--- src/rtl/mac_dot4_seq.sv ---
// ---------------------------------------------------------------------------
// mac_dot4_seq : sequential dot-product / multiply-accumulate stage.
//
// Wraps the 4x4 combinational multiplier `main` with input registering,
// accumulation and valid/ready flow control. A burst of `len` unsigned 4-bit
// operand pairs is accepted, each product is added into an ACC_W-bit
// accumulator (wrapping), and the sum is offered on a result handshake.
//
// Ports
//   clk        rising-edge clock
//   rst_n      asynchronous active-low reset
//   start      begin a burst (sampled only while idle)
//   len        number of operand pairs, captured with start
//   in_valid   operand pair valid
//   in_ready   block accepts an operand pair this cycle
//   x, y       unsigned 4-bit operands
//   busy       burst in progress or result pending
//   out_valid  result valid
//   out_ready  consumer accepts result
//   result     accumulated sum modulo 2^ACC_W
//   ovf        sticky carry-out of the accumulator within the burst
//
// Also contains `main`, the 4x4 unsigned combinational multiplier core
// (a_i, b_i -> 8-bit product p_o).
// ---------------------------------------------------------------------------

module main (
  input  logic [3:0] a_i,
  input  logic [3:0] b_i,
  output logic [7:0] p_o
);

  // Shift-and-add array: one partial product per multiplier bit.
  always_comb begin
    p_o = '0;
    for (int i = 0; i < 4; i++) begin
      if (b_i[i]) p_o = p_o + ({4'b0000, a_i} << i);
    end
  end

endmodule

module mac_dot4_seq #(
  parameter int ACC_W = 12,
  parameter int LEN_W = 4
) (
  input  logic             clk,
  input  logic             rst_n,
  input  logic             start,
  input  logic [LEN_W-1:0] len,
  input  logic             in_valid,
  output logic             in_ready,
  input  logic [3:0]       x,
  input  logic [3:0]       y,
  output logic             busy,
  output logic             out_valid,
  input  logic             out_ready,
  output logic [ACC_W-1:0] result,
  output logic             ovf
);

  typedef enum logic [1:0] {
    S_IDLE = 2'd0,
    S_RUN  = 2'd1,
    S_DONE = 2'd2
  } state_t;

  // Zero-extend the product and add with one extra bit to expose the carry.
  function automatic logic [ACC_W:0] acc_add(input logic [ACC_W-1:0] a,
                                             input logic [7:0]       p);
    return {1'b0, a} + {{(ACC_W-7){1'b0}}, p};
  endfunction

  state_t           state_q;
  logic [LEN_W-1:0] len_q;
  logic [LEN_W-1:0] in_cnt_q;
  logic [LEN_W-1:0] acc_cnt_q;
  logic [ACC_W-1:0] acc_q;
  logic             ovf_q;

  logic             vld_p1_q;
  logic [3:0]       x_p1_q;
  logic [3:0]       y_p1_q;
  logic [7:0]       prod_p1;
  logic [ACC_W:0]   acc_sum_d;
  logic             accept;
  logic             last_acc;

  assign in_ready  = (state_q == S_RUN) && (in_cnt_q < len_q);
  assign accept    = in_valid && in_ready;
  assign busy      = (state_q != S_IDLE);
  assign out_valid = (state_q == S_DONE);
  assign result    = acc_q;
  assign ovf       = ovf_q;

  // ---- stage p1: registered operand pair (data only, no reset) ----
  always_ff @(posedge clk) begin
    if (accept) begin
      x_p1_q <= x;
      y_p1_q <= y;
    end
  end

  main u_mul (
    .a_i (x_p1_q),
    .b_i (y_p1_q),
    .p_o (prod_p1)
  );

  assign acc_sum_d = acc_add(acc_q, prod_p1);
  assign last_acc  = (acc_cnt_q == len_q - 1'b1);

  // ---- stage p2: accumulate and burst control ----
  always_ff @(posedge clk or negedge rst_n) begin
    if (!rst_n) begin
      state_q   <= S_IDLE;
      len_q     <= '0;
      in_cnt_q  <= '0;
      acc_cnt_q <= '0;
      acc_q     <= '0;
      ovf_q     <= 1'b0;
      vld_p1_q  <= 1'b0;
    end else begin
      // in_ready is low outside RUN, so the valid bit only sets while running.
      vld_p1_q <= accept;
      unique case (state_q)
        S_IDLE: begin
          if (start) begin
            len_q     <= len;
            in_cnt_q  <= '0;
            acc_cnt_q <= '0;
            acc_q     <= '0;
            ovf_q     <= 1'b0;
            state_q   <= (len == '0) ? S_DONE : S_RUN;
          end
        end
        S_RUN: begin
          if (accept) in_cnt_q <= in_cnt_q + 1'b1;
          if (vld_p1_q) begin
            acc_q     <= acc_sum_d[ACC_W-1:0];
            ovf_q     <= ovf_q | acc_sum_d[ACC_W];
            acc_cnt_q <= acc_cnt_q + 1'b1;
            if (last_acc) state_q <= S_DONE;
          end
        end
        S_DONE: begin
          if (out_ready) state_q <= S_IDLE;
        end
        default: state_q <= S_IDLE;
      endcase
    end
  end

endmodule

--- config.mk ---
export PLATFORM = ihp-sg13g2
export DESIGN_NAME = mac_dot4_seq
export DESIGN_NICKNAME = d
export VERILOG_FILES = /design/src/rtl/mac_dot4_seq.sv
export SDC_FILE = /design/constraint.sdc
export NUM_CORES = 1
export LEC_CHECK = 0
export BUFFER_PORTS_ARGS = -buffer_cell sg13g2_buf_4
export CAP_MARGIN = 30
export CELL_PAD_IN_SITES_DETAIL_PLACEMENT = 0
export CELL_PAD_IN_SITES_GLOBAL_PLACEMENT = 1
export CORE_UTILIZATION = 51
export CTS_BUF_LIST = sg13g2_buf_2
export CTS_CLUSTER_SIZE = 7
export DETAILED_ROUTE_END_ITERATION = 10
export PLACE_DENSITY = 0.91
export SLEW_MARGIN = 20
export SYNTH_ARGS = -nofsm -noshare
export SYNTH_HDL_FRONTEND = slang
export SYNTH_SLANG_ARGS = --single-unit
--- constraint.sdc ---
create_clock -name clk -period 5.2 [get_ports clk]
set_input_delay 1.56 -clock clk [delete_from_list [all_inputs] [get_ports clk]]
set_output_delay 1.56 -clock clk [all_outputs]
set_load 0.02 [all_outputs]
==> summary.md, run 1 <==
| Metric | Value |
|---|---|
| Status | complete, no violations |
| Synth Cell Area | around 0.0053 mm2 |
| Yosys warning total | 1 |
| Final #Nets | approximately 460 |
| Setup crit end kind | flop |
| Number of global-route vias before repair | between 2000 and 3000 |
| Fmax | 322 MHz |
| Top post-synthesis cells by count | nand2_1, o21ai_1, dfrbpq_1 |
| Ys flop type | dfrbpq_1 |
| Max_cap viols | 0 |
| Hold Path Class | flop to flop |
| Post-cts resize count | 0 |
| Slew HR | between 80 and 90% |
| P per Cell Area | 79.1 mW/mm2 |
| Setup crit start kind | flop |
| Slowest CP cell | a221oi_1 |
| First-pass GRT wire length | 15800 um |
| Final hold vios | 0 |
| Critical path buffers and inverters | 2 |
| Critical Path, Cell by Cell | buf_1 -> buf_1 -> nand2_2 -> o21ai_1 -> a221oi_1 -> mux2_1 -> a221oi_1 -> mux2_1 -> nand3_1 -> nor2_1 -> a221oi_1 -> a21oi_2 -> nor4_2 -> mux2_1 |
| Mapped Cells | ~390 |
| Cts hold-fix bufs | 0 |
| Yosys cell types | 36 |
| Final WL | 9610 um |
| Register area | approximately 0.0018 mm2 |
| Tap Count | 0 |
| Die Span X | 137 um |
| RSZ-0062 raised after global routing | false |
| P_leak | 284 nW |
| Remaining DRCs | 0 |
| GP Congestion | ~0.47 |
| Via density | about 6 |
| Worst-margin pin slew | roughly 0.43 ns |
| Clock sinks | 36 |
| Multiplexer share of the synthesized area | under 10% |
| Critical path data arrival time | 3.23 ns |
| Final setup fails | 0 |
| Num ports | 33 |
| Syn Area/Cell | 13.7 um2 |
| Yosys top cell area share | 33.4% |
| Rows | 26 |
| Number of buffers added for setup after CTS | 0 |
| Register-to-Register Path Depth | 14 |
| Largest area contributor in the netlist | dfrbpq_1 |
| Min Hold Slack | 0.290 ns |
| Sum Neg Setup Slack | 0 ns |
| Synth area leaders | dfrbpq_1, o21ai_1, nand2_1 |
| Critical R2R Capture | result[10]$_DFFE_PN0P_ |
| Worst path max stage delay | 0.40 ns |
| Port buffer count | 32 |
| Fill cells | 588 |
| Initial antenna violation count | 0 |
| Largest net degree at the start of global routing | 9 |
| WL per Instance | between 20 and 25 um |
| Clock latency on the worst-skew pair | between 0.2 and 0.3 ns |
| Worst vdd ir | between 2000 and 2500 uV |
| Hold Startpoint | ovf$_DFFE_PN0P_ |
| Hold depth | 2 |
| DIE AREA | 0.0187 mm2 |
| Max-slew violation count | 0 |
| Compound-Gate Fraction of Synth Area | ~17% |
| Final Cycle Share | between 50% and 60% |
| Register bit count reported by yosys | 36 |
| XOR/XNOR share of the synthesized area | slightly above 6% |
| Area Overhead vs Synth | 9.87% |
| Initial core utilization | 53.0% |
| Required arrival time at the worst endpoint | around 5.3 ns |
| Clock Skew | roughly 0.016 ns |
| Dpl hpwl | around 7600 um |
| Global route total overflow | 0 |
| Post-route minimum period | 3.11 ns |
| Kind of critical path | flop to flop |
| DR vias | approximately 2700 |
| Share of cells above drive strength 1 | between 10% and 20% |
| Placeable Area | approximately 0.01 mm2 |
| Largest family of logic cells by synthesized area | simple AND/OR/NAND/NOR gates |
| Drt first pass iters | 4 |
| Diode count | 0 |
| DRT antenna net count | 0 |
| Initial DRC Count | approximately 160 |
| WHS Endpoint | ovf$_DFFE_PN0P_ |
| Maximum fanout along the worst path | 8 |
| Area of the multi-input gates | 0.00308 mm2 |
| Sequential area share after synthesis | between 30% and 40% |
| R2R Setup Slk | 2.09 ns |
| CP delay by family, top | compound AO/OA/AOI/OAI gates |
| CTS Buf Count | 9 |
| Gr usage total | roughly 7.5% |
| CTS clk-pin slew, worst paths | ~0.070 ns |
| CTS Root Cell | buf_2 |
| Clock buffer depth | 2 |
| CTS tree | built |
| Reg2reg start | y_p1_q[1]$_DFFE_PP_ |
| Htree depth | 3 |
| Post-synthesis simple-gate area fraction | 30.8% |
| Die Y | ~140 um |
| Pins over their fanout limit | 0 |
| Count leader, synth | nand2_1 |
worst min-delay path: cells and delay by family, from the launching register on:
family             cells  cell delay, ns
DFF                    1            0.19
and+or+nand+nor        1            0.04
AOI/OAI and AO/OA      1            0.04
sequential cells by signal, summed over array words and instances (netlist names):
register   flops
acc_cnt_q      4
in_cnt_q       4
len_q          4
ovf            1
result        12
state_q        2
vld_p1_q       1
x_p1_q         4
y_p1_q         4
kinds of logic after synthesis:
family          after synthesis
simple gates                181
compound gates               87
buf+inv                      45
flops                        36
xor+xnor                     22
mux                          14
other cells                   1
final cells by class:
cell class	count	share of cell area (%)
Multi-Input combinational cell	304	53.0
Clock buffer	9	1.41
Tie cell	8	1.00
Inverter	21	2.00
Timing Repair Buffer	62	11.8
Sequential cell	36	30.4
Clock inverter	4	0.375
power breakdown:
group | total, mW | switching (mW) | internal (mW)
Combinational | 0.0108 | 0.00457 | 0.00620
Clock | 0.102 | 0.0651 | 0.0364
Sequential | 0.346 | 0 | 0.346
Total | 0.458 | 0.0697 | 0.389
worst max path at each step:
| stage | cells after the start | slack (ns) | from | endpoint |
|---|---|---|---|---|
| 2_1_floorplan | 5 | 2.89 | start | result[8]$_DFFE_PN0P_ |
| 3_3_place_gp | 14 | 2.29 | y_p1_q[1]$_DFFE_PP_ | result[10]$_DFFE_PN0P_ |
| 3_5_place_dp | 14 | 2.17 | y_p1_q[1]$_DFFE_PP_ | result[10]$_DFFE_PN0P_ |
| 4_1_cts | 14 | 2.13 | y_p1_q[1]$_DFFE_PP_ | result[10]$_DFFE_PN0P_ |
| 5_1_grt | 14 | 1.81 | y_p1_q[1]$_DFFE_PP_ | result[10]$_DFFE_PN0P_ |
| 6_report | 14 | 2.09 | y_p1_q[1]$_DFFE_PP_ | result[10]$_DFFE_PN0P_ |
layout by cell type (no fill, tap or decap), types with 6 or more instances in the layout:
master | synthesis | final
xnor2_1 | 7 | 7
buf_1 | 8 | 30
nor3_1 | 12 | 12
tiehi | 1 | 8
dfrbpq_1 | 36 | 36
a221oi_1 | 10 | 10
a21oi_1 | 25 | 25
xor2_1 | 15 | 15
nand2_1 | 44 | 44
o21ai_1 | 42 | 42
nand3b_1 | 7 | 7
nor2_1 | 34 | 34
and2_1 | 13 | 13
or2_1 | 6 | 6
mux2_1 | 14 | 14
nand4_1 | 7 | 7
buf_4 | 2 | 32
buf_2 | 7 | 9
nand2b_1 | 7 | 7
inv_1 | 20 | 24
nor2b_1 | 12 | 12
nand3_1 | 19 | 19
through the flow:
| stage | util (%) | setup WS, ns | cell area, um2 | std cells | power, mW |
|---|---|---|---|---|---|
| 6_report | 58.3 | 2.09 | 5800 | 444 | 0.458 |
| 4_1_cts | 58.3 | 2.13 | 5800 | 444 | 0.463 |
| 2_1_floorplan | - | 2.89 | 5330 | 393 | 0.353 |
| 3_5_place_dp | 57.2 | 2.17 | 5700 | 431 | 0.363 |
| 5_1_grt | 58.3 | 1.81 | 5800 | 444 | 0.476 |
| 3_3_place_gp | 57.2 | 2.29 | 5700 | 431 | 0.362 |
routing by layer:
layer | up-vias | track usage (%) | wire (um)
Metal2 | 1177 | 18.6 | 5090
Metal4 | 0 | 0.177 | 236
Metal1 | 1463 | - | -
Metal3 | 54 | 12.0 | 4290
Metal5 | - | 0 | 0
(Power assumes the default switching activity.)
==> run 2, diff against run 1 <==
- CORE_UTILIZATION: 51 -> 48
- PLACE_DENSITY: 0.91 -> 0.87
- clock period: 5.2 -> 3.2 ns (I/O delays scaled with it)
==> run 2 against run 1 <==
Net effect:
- sequential share of layout area hardly changed
- global-route usage is 0.28 points lower
- die area is 4.6% higher
- combinational power is 63% higher
- via count is 0.63% higher
- clock power is 63% higher
- sequential cell count stayed put
- sequential power is 62% higher
- worst hold slack better by 0.015 ns
- worst setup slack worse by 1.7 ns
- critical path depth stayed put
==> summary.md, run 2 (synthesized netlist as in run 1, its figures left out) <==
| Metric | Value |
|---|---|
| R2R Setup Slk | 0.42 ns (-1.67 ns) |
| Switching share of power | 15.3% (+0.087 points) |
| Setup crit start kind | flop |
| Max_cap viols | 0 (unchanged) |
| Area Overhead vs Synth | 9.93% (about the same) |
| DR vias | 2711 (+0.63%) |
| Cts hold-fix bufs | 0 (unchanged) |
| Final hold vios | 0 (unchanged) |
| Via density | 6.11 (+0.63%) |
| Setup crit end kind | flop |
| Critical path buffers and inverters | 3 (+1) |
| Metal4 wire length | 286 um (+21%) |
| Global route total overflow | 0 (unchanged) |
| Initial core utilization | 49.7% (-3.4 points) |
| Dpl hpwl | 7720 um (+2.0%) |
| Register-to-Register Path Depth | 14 (unchanged) |
| Htree depth | 3 (unchanged) |
| Worst path max stage delay | 0.33 ns (-0.07 ns) |
| Largest net degree at the start of global routing | 9 (unchanged) |
| Final Cycle Share | 86.7% (+27 points) |
| CTS tree | built |
| Required arrival time at the worst endpoint | 3.34 ns (-1.99 ns) |
| CTS clk-pin slew, worst paths | 0.07 ns (about the same) |
| Num ports | 33 (unchanged) |
| Max-slew violation count | 0 (unchanged) |
| Final Instance Area | 0.00580 mm2 (about the same) |
| Metal3 wire len | 4140 um (-3.4%) |
| Maximum fanout along the worst path | 8 (unchanged) |
| Share of cells above drive strength 1 | 11.3% (+0.45 points) |
| Reg2reg start | x_p1_q[1]$_DFFE_PP_ |
| Clock buffer depth | 2 (unchanged) |
| Most frequent cells in the layout | nand2_1, o21ai_1, dfrbpq_1, nor2_1, buf_4 |
| Critical Path, Cell by Cell | buf_1 -> nand2_1 -> a221oi_1 -> inv_1 -> a221oi_1 -> buf_1 -> nand4_1 -> mux2_1 -> nand3_1 -> nor2_1 -> a221oi_1 -> a21oi_2 -> nor4_2 -> mux2_1 |
| Seq pwr share | 75.4% (about the same) |
| Pre-CTS setup slack | 0.460 ns (-1.71 ns) |
| Final WL | 9710 um (+1.1%) |
| Critical path data arrival time | 2.91 ns (-0.32 ns) |
| CTS Buf Count | 9 (unchanged) |
| Setup crit end | result[10]$_DFFE_PN0P_ |
| Clock Skew | 0.0173 ns (+0.00179 ns) |
| Kind of critical path | flop to flop |
| Final std cells w/o fill | 444 (unchanged) |
| CTS Root Cell | buf_2 |
| DIE AREA | 0.0196 mm2 (+4.6%) |
| Most frequent CP cell | a221oi_1 |
| Worst vdd ir | 1730 uV (-28%) |
| Slew HR | 85.9% (+3.2 points) |
| Dpl cells | 431 (unchanged) |
| Initial antenna violation count | 0 (unchanged) |
| Critical path startpoint | x_p1_q[1]$_DFFE_PP_ |
| Largest register FFs | 12 (unchanged) |
| Critical R2R Capture | result[10]$_DFFE_PN0P_ |
| Port buffer count | 32 (unchanged) |
| Wl on Metal2 | 5290 um (+3.9%) |
| Hold depth | 2 (unchanged) |
| Tap Count | 0 (unchanged) |
| Critical path depth in cells | 14 (unchanged) |
| Rows | 27 (+3.8%) |
| Clock sinks | 36 (unchanged) |
| DRT antenna net count | 0 (unchanged) |
| Clock latency on the worst-skew pair | 0.26 ns (about the same) |
| Area after DPL | 0.00570 mm2 (about the same) |
| Sum Neg Setup Slack | 0 ns (unchanged) |
| Final #Nets | 459 (unchanged) |
| Final setup fails | 0 (unchanged) |
| Post-cts resize count | 0 (unchanged) |
| GP Congestion | 0.459 (-2.5%) |
| Most common cell after layout, fill and taps aside | nand2_1 |
| Comb pwr share | 2.4% (about the same) |
| P_leak | 326 nW (+15%) |
| WL per Instance | 21.9 um (+1.1%) |
| Hold Path Class | flop to flop |
| Post-route minimum period | 2.78 ns (-0.330 ns) |
| Slowest CP cell | a221oi_1 |
| Initial DRC Count | 249 (+52%) |
| Fmax | 360 MHz (+12%) |
| Diode count | 0 (unchanged) |
| P per Cell Area | 129 mW/mm2 (+63%) |
| RSZ-0062 raised after global routing | false |
| CP delay by family, top | compound AO/OA/AOI/OAI gates |
| Number of buffers added for setup after CTS | 0 (unchanged) |
| P_int | 0.631 mW (+63%) |
| Remaining DRCs | 0 (unchanged) |
| Pins over their fanout limit | 0 (unchanged) |
| Worst setup margin | 0.425 ns (-1.67 ns) |
| Net Switching | 0.114 mW (+64%) |
| Gr usage total | 7.22% (-0.28 points) |
| Status | complete, no violations |
| Clock power frac | 22.3% (about the same) |
| Number of global-route vias before repair | 2756 (+2.8%) |
| Placeable Area | 0.0106 mm2 (+6.8%) |
| Hold Startpoint | ovf$_DFFE_PN0P_ |
| Drt first pass iters | 4 (unchanged) |
| Worst-margin pin slew | 0.354 ns (-0.0791 ns) |
| Die Span X | 140 um (+2.3%) |
| First-pass GRT wire length | 16400 um (+3.8%) |
| Die Y | 140 um (+2.3%) |
-- run 2: layout make-up --
class / instances / area [um2]
Clock buffer: 9 / 81.6
Clock inverter: 4 / 21.8
Fill cell: 643 / 4830
Inverter: 21 / 116
Multi-Input combinational cell: 304 / 3080
Sequential cell: 36 / 1760
Tie cell: 8 / 58.1
Timing Repair Buffer: 62 / 686
-- run 2: worst register-to-register path: cells and delay by family, from the launching register on --
family	cells	stage delay (ns)
AO/OA/AOI/OAI	4	1.00
buffers and inverters	3	0.46
flip-flops	1	0.27
multiplexers	2	0.34
AND/OR/NAND/NOR	5	0.58
-- run 2: how the worst min path moves through the flow --
stage and end:
6_report ovf$_DFFE_PN0P_, 5_1_grt ovf$_DFFE_PN0P_, 4_1_cts ovf$_DFFE_PN0P_, 3_5_place_dp ovf$_DFFE_PN0P_, 3_3_place_gp ovf$_DFFE_PN0P_, 2_1_floorplan in_cnt_q[3]$_DFFE_PN0P_
-- run 2: stage by stage --
stage | hold slack, ns | utilization [%] | power, mW
floorplan | 0.281 | - | 0.573
global placement | 0.279 | 53.6 | 0.589
detailed placement | 0.287 | 53.6 | 0.589
CTS | 0.305 | 54.6 | 0.754
global route | 0.337 | 54.6 | 0.775
finish | 0.305 | 54.6 | 0.746
-- run 2: power groups by stage --
stage | sequential, mW | clock [mW] | combinational, mW
after floorplan | 0.572 | 0 | 0.00132
after global placement | 0.572 | 0 | 0.0174
after detailed placement | 0.572 | 0 | 0.0176
after CTS | 0.562 | 0.174 | 0.0177
after global routing | 0.560 | 0.196 | 0.0192
final | 0.562 | 0.166 | 0.0176
-- run 2: per-layer routing --
| layer | share of wire (%) | up-vias | global-route usage [%] |
|---|---|---|---|
| Metal1 | - | 1465 | - |
| Metal2 | 54 | 1190 | 18.7 |
| Metal3 | 43 | 56 | 11.0 |
| Metal4 | 2.9 | 0 | 0.119 |
| Metal5 | 0 | - | 0 |
==> run 3, diff against run 2 <==
- GPL_TIMING_DRIVEN: default -> 0
- PLACE_DENSITY: 0.87 -> default
- PLACE_DENSITY_LB_ADDON: default -> 0.1
- clock period: 3.2 -> 2.7 ns (I/O delays scaled with it)
==> run 3 against run 2 <==
Net effect:
- register-to-register slack lost 0.31 ns
- wire length is 16% higher
- worst hold slack lost 0.0021 ns
- largest power group unchanged
==> summary.md, run 3 (synthesized netlist as in run 1, its figures left out) <==
| Metric | Value |
|---|---|
| Status | complete, no violations |
| DRT antenna net count | 0 (unchanged) |
| Gr usage total | 8.06% (+0.85 points) |
| Tap Count | 0 (unchanged) |
| Dpl cells | 450 (+4.4%) |
| Setup crit start kind | flop |
| Critical Path, Cell by Cell | buf_16 -> buf_1 -> or2_1 -> o21ai_1 -> a221oi_1 -> buf_2 -> mux2_2 -> a221oi_1 -> buf_2 -> mux2_1 -> nand3_1 -> nor2_1 -> a221oi_1 -> a21oi_2 -> buf_2 -> or4_1 -> nand3_1 |
| WL per Instance | 22.8 um (+4.4%) |
| Clock sinks | 36 (unchanged) |
| Required arrival time at the worst endpoint | 2.83 ns (-0.51 ns) |
| Max_cap viols | 0 (unchanged) |
| Critical path data arrival time | 2.72 ns (-0.19 ns) |
| CTS tree | built |
| Largest net degree at the start of global routing | 9 (unchanged) |
| Wl on Metal2 | 5880 um (+11%) |
| Final hold vios | 0 (unchanged) |
| CTS Buf Count | 9 (unchanged) |
| Final #Nets | 507 (+10%) |
| CTS Root Cell | buf_2 |
| Cts hold-fix bufs | 0 (unchanged) |
| Final Cycle Share | 95.8% (+9.1 points) |
| Critical R2R Capture | result[9]$_DFFE_PN0P_ |
| CTS clk-pin slew, worst paths | 0.06 ns (about the same) |
| Clock latency on the worst-skew pair | 0.26 ns (about the same) |
| Num ports | 33 (unchanged) |
| Clock buffer depth | 2 (unchanged) |
| Via density | 5.93 (-2.9%) |
| Htree depth | 3 (unchanged) |
| Worst-margin pin slew | 0.394 ns (+0.0398 ns) |
| Worst setup margin | 0.113 ns (-0.311 ns) |
| Initial antenna violation count | 0 (unchanged) |
| Area after DPL | 0.00597 mm2 (+4.8%) |
| Setup crit end | result[9]$_DFFE_PN0P_ |
| Max-slew violation count | 0 (unchanged) |
| First-pass GRT wire length | 18000 um (+9.3%) |
| Final WL | 11200 um (+16%) |
| Reg2reg start | x_p1_q[2]$_DFFE_PP_ |
| Final Instance Area | 0.00659 mm2 (+14%) |
| Rows | 27 (unchanged) |
| Highest metal used | Metal4 |
| Die Y | 140 um (unchanged) |
| Remaining DRCs | 0 (unchanged) |
| Pre-CTS setup slack | -0.330 ns (-0.790 ns) |
| Share of cells above drive strength 1 | 18.5% (+7.2 points) |
| Most frequent cells in the layout | buf_1, nand2_1, o21ai_1, buf_4, nor2_1 |
| P_leak | 289 nW (-11%) |
| Worst path max stage delay | 0.36 ns (+0.03 ns) |
| Initial DRC Count | 222 (-11%) |
| Slowest CP cell | a221oi_1 |
| Setup crit end kind | flop |
| Kind of critical path | flop to flop |
| Port buffer count | 32 (unchanged) |
| CP delay by family, top | compound AO/OA/AOI/OAI gates |
| Diode count | 0 (unchanged) |
| Metal4 wire length | 368 um (+29%) |
| Pwr Total | 0.879 mW (+18%) |
| Clock Skew | 0.00828 ns (-0.00904 ns) |
| P per Cell Area | 134 mW/mm2 (+3.9%) |
| Pins over their fanout limit | 0 (unchanged) |
| Hold Path Class | flop to flop |
| Largest register FFs | 12 (unchanged) |
| RSZ-0062 raised after global routing | true |
| Critical path depth in cells | 17 (+3) |
| Register-to-Register Path Depth | 17 (+3) |
| DIE AREA | 0.0196 mm2 (unchanged) |
| Worst vdd ir | 1470 uV (-15%) |
| Drt first pass iters | 4 (unchanged) |
| Metal3 wire len | 4990 um (+21%) |
| GP Congestion | 0.456 (-0.72%) |
| Initial core utilization | 49.7% (unchanged) |
| Critical path buffers and inverters | 5 (+2) |
| Die Span X | 140 um (unchanged) |
| Post-route minimum period | 2.59 ns (-0.189 ns) |
| Most common cell after layout, fill and taps aside | buf_1 |
| Dpl hpwl | 8400 um (+8.8%) |
| Global route total overflow | 0 (unchanged) |
| DR vias | 2918 (+7.6%) |
| Maximum fanout along the worst path | 7 (-1) |
| Number of global-route vias before repair | 2911 (+5.6%) |
| R2R Setup Slk | 0.11 ns (-0.31 ns) |
| Slew HR | 84.3% (-1.6 points) |
| Final setup fails | 0 (unchanged) |
| Placeable Area | 0.0106 mm2 (unchanged) |
| Area Overhead vs Synth | 24.8% |
| Critical path startpoint | x_p1_q[2]$_DFFE_PP_ |
| Fmax | 387 MHz (+7.3%) |
| Final std cells w/o fill | 492 (+11%) |
==> run 3: cell count changes in the layout (fill, tap and decap cells not counted), moves of 2 or more <==
| cell | change |
|---|---|
| buf_8 | +15 |
| buf_16 | +3 |
| dfrbpq_2 | +4 |
| dfrbpq_1 | -4 |
| nor3_1 | -2 |
| buf_1 | +17 |
| nor3_2 | +2 |
| buf_4 | +3 |
| buf_2 | +10 |
==> run 3: final cells by class <==
| type | instances | area [um2] |
|---|---|---|
| buffer | 23 | 367 |
| timing repair buffer | 87 | 1070 |
| fill | 599 | 4040 |
| clock buffer | 9 | 81.6 |
| inverter | 21 | 116 |
| sequential | 36 | 1770 |
| clock inverter | 4 | 21.8 |
| tie | 8 | 58.1 |
| multi-input combinational | 304 | 3100 |
==> run 3: worst min path at each step <==
stage / start / to / slack (ns) / cells after the start
2_1_floorplan: in_cnt_q[3]$_DFFE_PN0P_ / in_cnt_q[3]$_DFFE_PN0P_ / 0.28 / 2
3_3_place_gp: ovf$_DFFE_PN0P_ / ovf$_DFFE_PN0P_ / 0.28 / 2
3_5_place_dp: ovf$_DFFE_PN0P_ / ovf$_DFFE_PN0P_ / 0.28 / 2
4_1_cts: ovf$_DFFE_PN0P_ / ovf$_DFFE_PN0P_ / 0.30 / 2
5_1_grt: ovf$_DFFE_PN0P_ / ovf$_DFFE_PN0P_ / 0.34 / 2
6_report: ovf$_DFFE_PN0P_ / ovf$_DFFE_PN0P_ / 0.30 / 2
==> run 3: metal layers <==
metal | vias to the layer above | track usage (%)
Metal3 | 83 | 13.4
Metal2 | 1276 | 19.5
Metal1 | 1559 | -
Metal4 | 0 | 0
Metal5 | - | 0
==> run 3: stage by stage <==
| step | util (%) | TNS [ns] | hold WS (ns) |
|---|---|---|---|
| 2_1_floorplan | - | 0 | 0.281 |
| 3_3_place_gp | 54.5 | 0 | 0.279 |
| 3_5_place_dp | 56.2 | -1.60 | 0.282 |
| 4_1_cts | 58.5 | 0 | 0.303 |
| 5_1_grt | 62.0 | -0.343 | 0.340 |
| 6_report | 62.0 | 0 | 0.303 |
==> run 3: worst min-delay path, delay by kind of cell, from the launching register on <==
| family | cells | cell delay [ns] |
|---|---|---|
| flops | 1 | 0.19 |
| simple gates | 1 | 0.04 |
| compound gates | 1 | 0.04 |
==> run 3: where the power goes <==
| part | total [mW] | switching [mW] | internal [mW] |
|---|---|---|---|
| combinational | 0.0216 | 0.00939 | 0.0121 |
| sequential | 0.667 | 0 | 0.667 |
| clock | 0.190 | 0.120 | 0.0699 |
==> run 3: what timing repair did <==
action,in CTS,in global routing
pin swaps,4,24
resized for setup,14,37
setup buffers,12,19
endpoints found under the setup margin,7,7
gates cloned,0,0
hold endpoints to repair,0,0
